===== src/rtl/pipe_hazard_ctrl.sv =====
// Hazard/stall controller for the 5-stage pipeline: load-use bubbles, redirects,
// cache-miss freezes, plus a stall watchdog and performance counters.
module pipe_hazard_ctrl #(
    parameter int unsigned TIMEOUT = 1024,
    parameter int unsigned CNT_W   = 32
) (
    input  logic             clk_i,
    input  logic             rst_i,
    input  logic             ID_EX_MemRead_i,
    input  logic [4:0]       ID_EX_Rd_i,
    input  logic [4:0]       IF_ID_Rs1_i,
    input  logic [4:0]       IF_ID_Rs2_i,
    input  logic             ID_UseRs1_i,
    input  logic             ID_UseRs2_i,
    input  logic             Redirect_i,
    input  logic             ICache_stall_i,
    input  logic             DCache_stall_i,
    output logic             PC_write_o,
    output logic             IF_ID_write_o,
    output logic             ID_EX_write_o,
    output logic             EX_MEM_write_o,
    output logic             MEM_WB_write_o,
    output logic             IF_ID_flush_o,
    output logic             ID_EX_flush_o,
    output logic             Redirect_apply_o,
    output logic             timeout_o,
    output logic [CNT_W-1:0] stall_cnt_o,
    output logic [CNT_W-1:0] flush_cnt_o
);

    localparam int unsigned MW = $clog2(TIMEOUT + 1);

    typedef enum logic [1:0] {
        MODE_NORMAL,
        MODE_LOAD_USE,
        MODE_REDIRECT,
        MODE_MEM_STALL
    } mode_e;

    logic             pending_q, pending_d;
    logic [MW-1:0]    mstall_cnt_q, mstall_cnt_d;
    logic             timeout_q, timeout_d;
    logic [CNT_W-1:0] stall_cnt_q, stall_cnt_d;
    logic [CNT_W-1:0] flush_cnt_q, flush_cnt_d;

    logic  mem_stall_c, redir_c, load_use_c;
    mode_e mode_c;

    // Cycle classification, highest priority first.
    always_comb begin
        mem_stall_c = ICache_stall_i | DCache_stall_i;
        redir_c     = Redirect_i | pending_q;
        load_use_c  = ID_EX_MemRead_i && (ID_EX_Rd_i != 5'd0) &&
                      ((ID_UseRs1_i && (ID_EX_Rd_i == IF_ID_Rs1_i)) ||
                       (ID_UseRs2_i && (ID_EX_Rd_i == IF_ID_Rs2_i)));
        if (mem_stall_c)     mode_c = MODE_MEM_STALL;
        else if (redir_c)    mode_c = MODE_REDIRECT;
        else if (load_use_c) mode_c = MODE_LOAD_USE;
        else                 mode_c = MODE_NORMAL;
    end

    // Control outputs and next state; reset forces every control low.
    always_comb begin
        PC_write_o       = 1'b0;
        IF_ID_write_o    = 1'b0;
        ID_EX_write_o    = 1'b0;
        EX_MEM_write_o   = 1'b0;
        MEM_WB_write_o   = 1'b0;
        IF_ID_flush_o    = 1'b0;
        ID_EX_flush_o    = 1'b0;
        Redirect_apply_o = 1'b0;
        pending_d        = pending_q;
        mstall_cnt_d     = '0;
        stall_cnt_d      = stall_cnt_q;
        flush_cnt_d      = flush_cnt_q;

        if (!rst_i) begin
            unique case (mode_c)
                MODE_MEM_STALL: begin
                    if (Redirect_i) pending_d = 1'b1;
                    stall_cnt_d = stall_cnt_q + CNT_W'(1);
                    if (mstall_cnt_q != MW'(TIMEOUT)) mstall_cnt_d = mstall_cnt_q + MW'(1);
                    else                              mstall_cnt_d = mstall_cnt_q;
                end
                MODE_REDIRECT: begin
                    PC_write_o       = 1'b1;
                    IF_ID_write_o    = 1'b1;
                    ID_EX_write_o    = 1'b1;
                    EX_MEM_write_o   = 1'b1;
                    MEM_WB_write_o   = 1'b1;
                    IF_ID_flush_o    = 1'b1;
                    ID_EX_flush_o    = 1'b1;
                    Redirect_apply_o = 1'b1;
                    pending_d        = 1'b0;
                    flush_cnt_d      = flush_cnt_q + CNT_W'(1);
                end
                MODE_LOAD_USE: begin
                    ID_EX_write_o  = 1'b1;
                    ID_EX_flush_o  = 1'b1;
                    EX_MEM_write_o = 1'b1;
                    MEM_WB_write_o = 1'b1;
                    stall_cnt_d    = stall_cnt_q + CNT_W'(1);
                end
                default: begin
                    PC_write_o     = 1'b1;
                    IF_ID_write_o  = 1'b1;
                    ID_EX_write_o  = 1'b1;
                    EX_MEM_write_o = 1'b1;
                    MEM_WB_write_o = 1'b1;
                end
            endcase
        end

        // Sticky: sets on the edge where the consecutive-stall count hits TIMEOUT.
        timeout_d = timeout_q | (mstall_cnt_d == MW'(TIMEOUT));
    end

    always_ff @(posedge clk_i or posedge rst_i) begin
        if (rst_i) begin
            pending_q    <= 1'b0;
            mstall_cnt_q <= '0;
            timeout_q    <= 1'b0;
            stall_cnt_q  <= '0;
            flush_cnt_q  <= '0;
        end else begin
            pending_q    <= pending_d;
            mstall_cnt_q <= mstall_cnt_d;
            timeout_q    <= timeout_d;
            stall_cnt_q  <= stall_cnt_d;
            flush_cnt_q  <= flush_cnt_d;
        end
    end

    assign timeout_o   = timeout_q;
    assign stall_cnt_o = stall_cnt_q;
    assign flush_cnt_o = flush_cnt_q;

endmodule


===== config.mk =====
export PLATFORM = asap7
export DESIGN_NAME = pipe_hazard_ctrl
export DESIGN_NICKNAME = d
export VERILOG_FILES = /design/src/rtl/pipe_hazard_ctrl.sv
export SDC_FILE = /design/constraint.sdc
export NUM_CORES = 1
export LEC_CHECK = 0
export BUFFER_PORTS_ARGS = -buffer_cell BUFx2_ASAP7_75t_R
export CELL_PAD_IN_SITES_DETAIL_PLACEMENT = 0
export CELL_PAD_IN_SITES_GLOBAL_PLACEMENT = 1
export CORE_MARGIN = 2
export CORE_UTILIZATION = 35
export CORNER = BC
export DETAILED_ROUTE_END_ITERATION = 10
export PLACE_DENSITY_LB_ADDON = 0.1
export SYNTH_ARGS = -nofsm -noshare
export SYNTH_HDL_FRONTEND = slang
export SYNTH_SLANG_ARGS = --single-unit
export TNS_END_PERCENT = 5

===== constraint.sdc =====
# times in ps, capacitances in fF
create_clock -name clk_i -period 825 [get_ports clk_i]
set_input_delay 82.5 -clock clk_i [delete_from_list [all_inputs] [get_ports clk_i]]
set_output_delay 82.5 -clock clk_i [all_outputs]
set_load 0.5 [all_outputs]

; Word-level counts from Yosys, hierarchy flattened
; Cells that the tools add are included.
[word_totals]
elab_cells = 48
regBits = 77
inputBits = 23
[classes]
eq_ne = 8
muxes = 16
n_addsub = 3
reduce_logical = 12
bitwise_logic = 4
[op_table]
columns = op, count
row1 = "adder 32 x 1 -> 32 bit, second input constant", 2
row2 = two-way mux 11 bit, 3
row3 = "adder 11 x 1 -> 11 bit, second input constant", 1
row4 = "== test 11 bit, second input constant", 1
row5 = "!= test 11 bit, second input constant", 1
row6 = == test 5 bit, 2
row7 = two-way mux 1 bit, 10
row8 = nonzero test 5 bit, 1
row9 = "== test 2 bit, second input constant", 2
row10 = logical AND 1 bit, 4
row11 = two-way mux 2 bit, 2
row12 = AND reduction 2 bit, 2
row13 = OR reduction 2 bit, 2
row14 = bitwise OR 1 bit, 3
row15 = AND reduction 3 bit, 1
row16 = "== test 2 x 1 -> 1 bit, second input constant", 1
row17 = "!= test 2 bit, second input constant", 1
row18 = one-hot mux 1 bit (2 select lines), 1
row19 = nonzero test 2 bit, 1
row20 = logical OR 1 bit, 1
row21 = inverter 1 bit, 1

; Depth between registers and ports, before layout
; Gate-level depths: netlist of run 1.
[depth]
depth_word = 12
mapped_depth = 8

; Least setup slack after synthesis of run 1
; OpenSTA, ideal clock, no wires.
[synth_path]
kind = input port to output port
start = input rst_i
end = output Redirect_apply_o
slack_ps = 403.9
arrival_time_ps = 338.6
stages = 5
cell_sequence = INVx1 AND2x2 NAND2x1 INVx1 BUFx2
[synth_via]
elab_chain_cells = 1
[synth_rtl]
columns = item, line
row1 = "start, declared", 8  ; input logic rst_i,
row2 = two-way mux 1 bit, -
row3 = "end, declared", 25  ; output logic Redirect_apply_o,
; No other way between the ends.

; Worst setup path in the final report of run 1
[layout_path]
start = input rst_i
end = output Redirect_apply_o
[layout_via]
elab_chain_cells = 1
[layout_rtl]
columns = item, line
row1 = two-way mux 1 bit, 77  ; if (!rst_i) begin
; No other way between the ends.

==> results of run 1 <==
cell families after synthesis:
kind of cell	share of synthesized area, %
xor+xnor	17.6
buf+inv	6.77
simple gates	19.7
compound gates	5.39
flops	50.4
other cells	0.0755
state kept, by name, summed over array words and instances, names as in the netlist:
register      flops
flush_cnt_o      32
timeout_o         1
mstall_cnt_q     11
pending_q         1
stall_cnt_o      32
through the flow:
step	utilization [%]	worst slack [ps]	power, W	instances
after CTS	44.3	442	0.000338	640
after global placement	43.2	445	0.000247	624
after floorplan	-	404	0.000216	445
after detailed placement	43.4	442	0.000248	625
after global routing	44.3	434	0.000348	640
final	44.3	449	0.000333	640
power groups by stage:
stage	sequential [W]	combinational, W	clock (W)
final	0.000154	0.0000898	0.0000900
after CTS	0.000154	0.0000918	0.0000927
after floorplan	0.000154	0.0000619	0
after detailed placement	0.000156	0.0000917	0
after global routing	0.000155	0.0000958	0.0000970
after global placement	0.000156	0.0000907	0
final timing paths:
check / slack [ps] / startpoint / end
max: 449 / rst_i / Redirect_apply_o
min: 42 / flush_cnt_o[17] / flush_cnt_o[17]
max reg2reg: 479 / stall_cnt_o[1] / stall_cnt_o[30]
min reg2reg: 42 / flush_cnt_o[17] / flush_cnt_o[17]
max in group asynchronous: 663 / rst_i / flush_cnt_o[17]
min in group asynchronous: 66 / rst_i / mstall_cnt_q[5]
metal layers:
metal	wire [um]	track usage [%]
M6	0	0
M4	97	2.29
M3	547	9.68
M7	0	0
M2	453	10.9
M5	57	2.23
cell type report:
class | instances | share of cell area [%]
well taps | 94 | 3.81
clock inverters | 3 | 0.344
repair buffers | 97 | 10.1
clock buffers | 12 | 1.86
tie cells | 77 | 4.68
multi-input cells | 209 | 34.4
inverters | 71 | 4.33
flip-flops and latches | 77 | 40.5
placed cells by master (no fill, tap or decap):
cell type / n
AOI211x1_ASAP7_75t_R: 1
INVx1_ASAP7_75t_R: 70
NOR2x1_ASAP7_75t_R: 2
AND3x1_ASAP7_75t_R: 11
INVx2_ASAP7_75t_R: 1
OR3x1_ASAP7_75t_R: 25
BUFx8_ASAP7_75t_R: 2
AOI21x1_ASAP7_75t_R: 3
TIEHIx1_ASAP7_75t_R: 77
BUFx2_ASAP7_75t_R: 96
AND2x2_ASAP7_75t_R: 20
BUFx3_ASAP7_75t_R: 1
INVx5_ASAP7_75t_R: 1
OR2x2_ASAP7_75t_R: 9
DFFASRHQNx1_ASAP7_75t_R: 77
OR5x1_ASAP7_75t_R: 18
OA211x2_ASAP7_75t_R: 1
OR4x1_ASAP7_75t_R: 23
AND4x1_ASAP7_75t_R: 3
AO32x1_ASAP7_75t_R: 1
XNOR2x2_ASAP7_75t_R: 53
AO211x2_ASAP7_75t_R: 1
AO21x1_ASAP7_75t_R: 1
XOR2x2_ASAP7_75t_R: 2
BUFx4_ASAP7_75t_R: 9
BUFx12_ASAP7_75t_R: 1
XNOR2x1_ASAP7_75t_R: 8
INVx3_ASAP7_75t_R: 2
NAND2x1_ASAP7_75t_R: 8
OA21x2_ASAP7_75t_R: 4
AND5x1_ASAP7_75t_R: 1
OAI21x1_ASAP7_75t_R: 14
==> flow_summary.json, run 1 <==
{
  "cts-resized-gates": 0,
  "routed-via-count": 3804,
  "crit_cells": 7,
  "end_kind": "output pin",
  "netlist_top_cells_count": "77 x DFFASRHQNx1_ASAP7_75t_R, 71 x INVx1_ASAP7_75t_R, 53 x XNOR2x2_ASAP7_75t_R",
  "data_arrival_time_of_the_worst_path_ps": 294,
  "maxClockFrequency_ghz": 2.66,
  "floorplan.die_area_um2": 284,
  "tightest_slew_ps": 128,
  "port_buffers": 95,
  "internal_power_w": 0.000226,
  "worst_supply_voltage_drop_on_vdd_mv": 1.01,
  "postSynth.topFlopCell": "DFFASRHQNx1_ASAP7_75t_R",
  "drt-vias-per-instance": 5.94,
  "initialDrtViolationCount": 102,
  "hold_buffers": 0,
  "syn-mean-instance-area_um2": 0.157,
  "maxCapViolCount": 0,
  "postSynthCellCount": 369,
  "grt_overflow": 0,
  "synth_seq_cells": 77,
  "cp_slowest_stage_delay_ps": 59,
  "period_minus_slack_ps": 376,
  "grt_start_max_net_pins": 47,
  "htreeDepth": 3,
  "clockPowerShare_pct": 27.0,
  "core_footprint_um2": 162,
  "clkTransAtPathRegs_ps": 18,
  "hold-path-cell-count": 1,
  "dp_hpwl_um": 890,
  "netSwitchingFraction_pct": 32.1,
  "critical_path.startpoint_type": "primary input",
  "cts_inserted_buffers": 9,
  "grt_use_total_pct": 5.10,
  "first_pass_iters": 3,
  "cts.sinks": 77,
  "slew_headroom_pct": 59.9,
  "mappedNetlistArea_um2": 57.9,
  "fin_worst_hold_slack_ps": 42.1,
  "timing.clock.skew_ps": 3.33,
  "cts-root-buf": "BUFx4_ASAP7_75t_R",
  "drcViolationCount": 0,
  "power_leakage_nw": 35.7,
  "postRouteWirelength_um": 1160,
  "grt_first_pass_wirelength_um": 1890,
  "worstPathRequired_ps": 743,
  "worstPathCellList": "BUFx2 > INVx2 > BUFx3 > AND2x2 > NAND2x1 > INVx1 > BUFx2",
  "cts_post_setup_buffers_inserted": 0,
  "syn2layout_area_growth_pct": 24.3,
  "rows": 47,
  "final-hold-violation-count": 0,
  "crit_top_cell": "BUFx2_ASAP7_75t_R",
  "netlist.top_cell.by_area": "DFFASRHQNx1_ASAP7_75t_R",
  "layout.area.seq_um2": 29.2,
  "detail_route.wl_per_cell_um": 1.81,
  "first_global_vias": 3720,
  "cp_top_family": "buffers and inverters",
  "initial_utilization_pct": 35.7,
  "count_of_inserted_antenna_diode_cells": 0,
  "post-synth-top-count-cell": "DFFASRHQNx1_ASAP7_75t_R",
  "critical_path.max_fanout": 46,
  "post_synth_num_cell_types": 26,
  "p_per_area_nw_per_um2": 4630,
  "final-setup-viol-count": 0,
  "critPathKind": "primary input to output pin",
  "worst_skew_pair.late_latency_ps": 48,
  "final.setup.tns_ps": 0,
  "final_net_count": 565,
  "cts_buffer_depth": 2,
  "slew_viol_final": 0,
  "io-pin-count": 96,
  "synth.yosys.seq_area_share_pct": 50.4,
  "n_fill_cell": 866,
  "rsz0062_at_grt": "no",
  "p_sw_w": 0.000107,
  "yosys_warnings": 1,
  "slowest_stage_cell_crit_path": "BUFx3_ASAP7_75t_R",
  "die_width_um": 16.9,
  "drive_gt1_share_pct": 37.2,
  "detailed_place.area_um2": 70.4,
  "postSynth.asyncResetShare_pct": 100,
  "run_status": "completed",
  "fp.dieH_um": 16.9,
  "cts_tree": "built",
  "final_cell_area_um2": 72.0,
  "place_congestion": 0.539,
  "timing.reg2reg.worst_path_depth": 6,
  "power.share.sequential_pct": 46.1,
  "min-delay-path-class": "register to register",
  "synth_largest_type_area_fraction_pct": 50.4,
  "finalCritPeriodShare_pct": 45.6,
  "cp.buffers_inverters": 5,
  "logic_pwr_share_pct": 26.9,
  "multi_input_area_um2": 24.8,
  "ant_nets": 0,
  "synthTopCellsByArea": "DFFASRHQNx1_ASAP7_75t_R 50%, XNOR2x2_ASAP7_75t_R 15%, INVx1_ASAP7_75t_R 5.4%, OR4x1_ASAP7_75t_R 4.1%, OR3x1_ASAP7_75t_R 3.8%"
}
(Power assumes the default switching activity.)
==> inputs of run 2 (changes only) <==
==> constraint.sdc (replaced) <==
# times in ps, capacitances in fF
create_clock -name clk_i -period 370 [get_ports clk_i]
set_input_delay 37 -clock clk_i [delete_from_list [all_inputs] [get_ports clk_i]]
set_output_delay 37 -clock clk_i [all_outputs]
set_load 0.5 [all_outputs]
==> flow_summary.json, run 2 (synthesis gave the netlist of run 1 again) <==
{
  "run_status": "completed",
  "first_global_vias": 3687,
  "reg2reg_from": "stall_cnt_o[1]",
  "cp_slowest_stage_delay_ps": 68,
  "critPathKind": "register to register",
  "mostFrequentLayoutCell": "BUFx2_ASAP7_75t_R",
  "rows": 47,
  "worstPathRequired_ps": 404,
  "floorplan.die_area_um2": 284,
  "cts.sinks": 77,
  "min-delay-path-class": "primary input to async pin",
  "crit_top_cell": "OR5x1_ASAP7_75t_R",
  "grt_use_total_pct": 5.05,
  "core_footprint_um2": 162,
  "port_buffers": 95,
  "slew_headroom_pct": 65.1,
  "grt_overflow": 0,
  "slew_viol_final": 0,
  "cts-resized-gates": 0,
  "postRouteWirelength_um": 1140,
  "drive_gt1_share_pct": 37.4,
  "critical_path.max_fanout": 15,
  "end_kind": "register",
  "detail_route.wl_per_cell_um": 1.77,
  "grt_start_max_net_pins": 77,
  "critical_path.startpoint_type": "register",
  "grt_first_pass_wirelength_um": 1870,
  "initial_utilization_pct": 35.7,
  "worst_skew_pair.late_latency_ps": 48,
  "cts_post_setup_buffers_inserted": 0,
  "cts_inserted_buffers": 9,
  "worstPathCellList": "OR5x1 > OR5x1 > OR5x1 > OR5x1 > OR5x1 > XNOR2x2",
  "detailed_place.area_um2": 70.3,
  "clkTransAtPathRegs_ps": 17,
  "layout_common_cells": "98 x BUFx2_ASAP7_75t_R, 77 x DFFASRHQNx1_ASAP7_75t_R, 77 x TIEHIx1_ASAP7_75t_R, 70 x INVx1_ASAP7_75t_R, 53 x XNOR2x2_ASAP7_75t_R",
  "finalCritPeriodShare_pct": 92.8,
  "htreeDepth": 3,
  "syn2layout_area_growth_pct": 24.8,
  "initialDrtViolationCount": 82,
  "cts_buffer_depth": 2,
  "tightest_slew_ps": 112,
  "worst_supply_voltage_drop_on_vdd_mv": 2.75,
  "cts-root-buf": "BUFx4_ASAP7_75t_R",
  "first_pass_iters": 2,
  "ant_nets": 0,
  "final_net_count": 566,
  "timing.clock.skew_ps": 3.49,
  "maxClockFrequency_ghz": 2.91,
  "count_of_inserted_antenna_diode_cells": 0,
  "fp.dieH_um": 16.9,
  "cts_tree": "built",
  "slowest_stage_cell_crit_path": "OR5x1_ASAP7_75t_R",
  "place_congestion": 0.541,
  "maxCapViolCount": 0,
  "drcViolationCount": 0,
  "period_minus_slack_ps": 343,
  "rsz0062_at_grt": "no",
  "routed-via-count": 3829,
  "cp-startpoint": "stall_cnt_o[1]",
  "die_width_um": 16.9,
  "final_cell_area_um2": 72.3,
  "final-hold-violation-count": 0,
  "finalCoreUtilization_pct": 44.5,
  "data_arrival_time_of_the_worst_path_ps": 377,
  "n_fill_cell": 873,
  "p_per_area_nw_per_um2": 10600,
  "dp_hpwl_um": 859,
  "io-pin-count": 96,
  "drt-vias-per-instance": 5.96,
  "final.setup.tns_ps": 0,
  "final-setup-viol-count": 0,
  "power_leakage_nw": 35.9
}
[run 2: layer usage]
layer  routed length (um)  global-route usage, %
M2                    439                   10.3
M3                    530                   9.75
M4                    106                   2.67
M5                     58                   2.08
M6                      0                      0
M7                      0                      0
[run 2: final cells by class]
type | instances | area (um^2) | area share, %
Inverter | 71 | 3.12 | 4.32
Timing Repair Buffer | 98 | 7.23 | 10.0
Clock inverter | 2 | 0.160 | 0.222
Clock buffer | 14 | 1.71 | 2.36
Multi-Input combinational cell | 209 | 24.8 | 34.3
Sequential cell | 77 | 29.2 | 40.4
Tap cell | 94 | 2.74 | 3.79
Tie cell | 77 | 3.37 | 4.66
[run 2: per-stage QoR]
step / power, W / cells / worst slack [ps] / hold WS (ps)
after floorplan: 0.000481 / 445 / 3.40 / 40.0
after global placement: 0.000550 / 625 / 36.9 / 41.6
after detailed placement: 0.000551 / 625 / 32.9 / 41.7
after CTS: 0.000777 / 642 / 29.0 / 4.78
after global routing: 0.000800 / 642 / 19.3 / 3.52
final: 0.000767 / 642 / 26.7 / 6.73
[run 2: worst max-delay path, delay by kind of cell (launching register included)]
family / cells / cell delay [ps]
simple gates: 5 / 247
flops: 1 / 58
xor+xnor: 1 / 22
[run 2: path summary, 6_finish.rpt]
| check | end | slack (ps) | cells past startpoint |
|---|---|---|---|
| setup / recovery | stall_cnt_o[30] | 27 | 6 |
| hold / removal | flush_cnt_o[0] | 7 | 3 |
| setup reg to reg | stall_cnt_o[30] | 27 | 6 |
| hold reg to reg | flush_cnt_o[17] | 42 | 1 |
| max in group asynchronous | flush_cnt_o[25] | 292 | 4 |
| min in group clk_i | pending_q | 21 | 4 |
[run 2: what timing repair did]
item	in CTS	in global routing
setup endpoints to repair	0	0
hold buffers	1	0
hold endpoints to repair	3	0
[run 2: report_power, final]
| group | switching [W] | internal [W] |
|---|---|---|
| Clock | 0.000110 | 0.000116 |
| Sequential | 0.0000451 | 0.000296 |
| Combinational | 0.0000820 | 0.000118 |
| Total | 0.000237 | 0.000530 |
==> inputs of run 3 (changes only) <==
--- a/config.mk
+++ b/config.mk
@@ -11,6 +11,7 @@
 export CORE_MARGIN = 2
 export CORE_UTILIZATION = 35
 export CORNER = BC
+export CTS_BUF_LIST = BUFx4_ASAP7_75t_R BUFx8_ASAP7_75t_R
 export DETAILED_ROUTE_END_ITERATION = 10
 export PLACE_DENSITY_LB_ADDON = 0.1
 export SYNTH_ARGS = -nofsm -noshare
==> flow_summary.json, run 3 (synthesis gave the netlist of run 1 again) <==
{
  "initial_utilization_pct": 35.7,
  "ant_nets": 0,
  "io-pin-count": 96,
  "postRouteWirelength_um": 1140,
  "syn2layout_area_growth_pct": 24.3,
  "grt_use_total_pct": 5.05,
  "htreeDepth": 3,
  "p_per_area_nw_per_um2": 10300,
  "m4WireLength_um": 108,
  "finalCoreUtilization_pct": 44.3,
  "worst_supply_voltage_drop_on_vdd_mv": 2.23,
  "min-delay-path-class": "primary input to async pin",
  "count_of_inserted_antenna_diode_cells": 0,
  "drcViolationCount": 0,
  "cts_inserted_buffers": 9,
  "rows": 47,
  "place_ws_ps": 32.9,
  "cts_buffer_depth": 2,
  "fp.dieH_um": 16.9,
  "routed-via-count": 3844,
  "worst_skew_pair.late_latency_ps": 48,
  "mostFrequentLayoutCell": "BUFx2_ASAP7_75t_R",
  "reg2reg_setup_slack_ps": 27,
  "core_footprint_um2": 162,
  "grt_overflow": 0,
  "drt-vias-per-instance": 5.99,
  "layout_common_cells": "96 x BUFx2_ASAP7_75t_R, 77 x DFFASRHQNx1_ASAP7_75t_R, 77 x TIEHIx1_ASAP7_75t_R, 70 x INVx1_ASAP7_75t_R, 53 x XNOR2x2_ASAP7_75t_R",
  "detail_route.wl_per_cell_um": 1.77,
  "final_net_count": 566,
  "grt_first_pass_wirelength_um": 1870,
  "grt_start_max_net_pins": 77,
  "drive_gt1_share_pct": 37.4,
  "dp_hpwl_um": 859,
  "end_kind": "register",
  "run_status": "completed",
  "maxCapViolCount": 0,
  "timing.reg2reg.worst_path_depth": 6,
  "top_layer": "M5",
  "final.setup.tns_ps": 0,
  "worstPathRequired_ps": 404,
  "finalCritPeriodShare_pct": 92.7,
  "timing.clock.skew_ps": 3.35,
  "period_minus_slack_ps": 343,
  "setup_slack_ps": 27.0,
  "tightest_slew_ps": 112,
  "maxClockFrequency_ghz": 2.92,
  "die_width_um": 16.9,
  "slew_viol_final": 0,
  "final-setup-viol-count": 0,
  "floorplan.die_area_um2": 284,
  "wl_m2_um": 437,
  "cts-root-buf": "BUFx4_ASAP7_75t_R",
  "final-hold-violation-count": 0,
  "rsz0062_at_grt": "no",
  "critPathKind": "register to register",
  "cts_post_setup_buffers_inserted": 0,
  "critical_path.max_fanout": 15,
  "cts.sinks": 77,
  "total_power_w": 0.000738,
  "data_arrival_time_of_the_worst_path_ps": 377,
  "first_pass_iters": 2,
  "m3WireLength_um": 532,
  "power_leakage_nw": 35.6,
  "slew_headroom_pct": 65.1,
  "initialDrtViolationCount": 74,
  "multi_input_area_um2": 24.8,
  "critical_path.startpoint_type": "register",
  "port_buffers": 95,
  "n_fill_cell": 876,
  "cts_tree": "built",
  "place_congestion": 0.541,
  "first_global_vias": 3681,
  "layout.area.seq_um2": 29.2,
  "clkTransAtPathRegs_ps": 17
}
run 3: metal layers:
layer,vias to the layer above,track usage [%]
M7,-,0
M3,160,9.71
M5,0,2.08
M2,2160,10.4
M4,61,2.67
M6,0,0
M1,1463,-
run 3: critical path, cell delays in order (launching register included):
cell                     delay (ps)
DFFASRHQNx1_ASAP7_75t_R          58
OR5x1_ASAP7_75t_R                46
OR5x1_ASAP7_75t_R                46
OR5x1_ASAP7_75t_R                47
OR5x1_ASAP7_75t_R                68
OR5x1_ASAP7_75t_R                40
XNOR2x2_ASAP7_75t_R              22
run 3: path summary, 6_finish.rpt:
path                                  from         endpoint
max                         stall_cnt_o[1]  stall_cnt_o[30]
min                                  rst_i   flush_cnt_o[0]
max reg2reg                 stall_cnt_o[1]  stall_cnt_o[30]
min reg2reg                flush_cnt_o[17]  flush_cnt_o[17]
max in group asynchronous            rst_i  flush_cnt_o[25]
min in group clk_i              Redirect_i        pending_q
run 3: final cells by class:
class | count | area share (%)
well taps | 94 | 3.81
repair buffers | 98 | 10.0
tie cells | 77 | 4.68
flip-flops and latches | 77 | 40.5
inverters | 71 | 4.33
clock buffers | 12 | 1.80
multi-input cells | 209 | 34.4
clock inverters | 4 | 0.385
run 3: timing repair:
| item | in CTS | in global routing |
|---|---|---|
| resized for setup | 0 | 0 |
| endpoints found under the hold margin | 3 | 0 |
| endpoints found under the setup margin | 0 | 0 |
| hold buffers | 1 | 0 |
run 3: metrics by stage:
stage               cells  hold WS (ps)  cell area [um^2]
floorplan             445          40.0              61.3
global placement      625          41.6              70.3
detailed placement    625          41.7              70.3
CTS                   642          4.74              72.0
global route          642          3.41              72.0
finish                642          6.73              72.0
run 3: where the power goes:
part	leakage, nW	internal [W]	switching (W)
Sequential	8.70	0.000296	0.0000451
Clock	1.17	0.0000875	0.000110
Combinational	25.7	0.000118	0.0000820
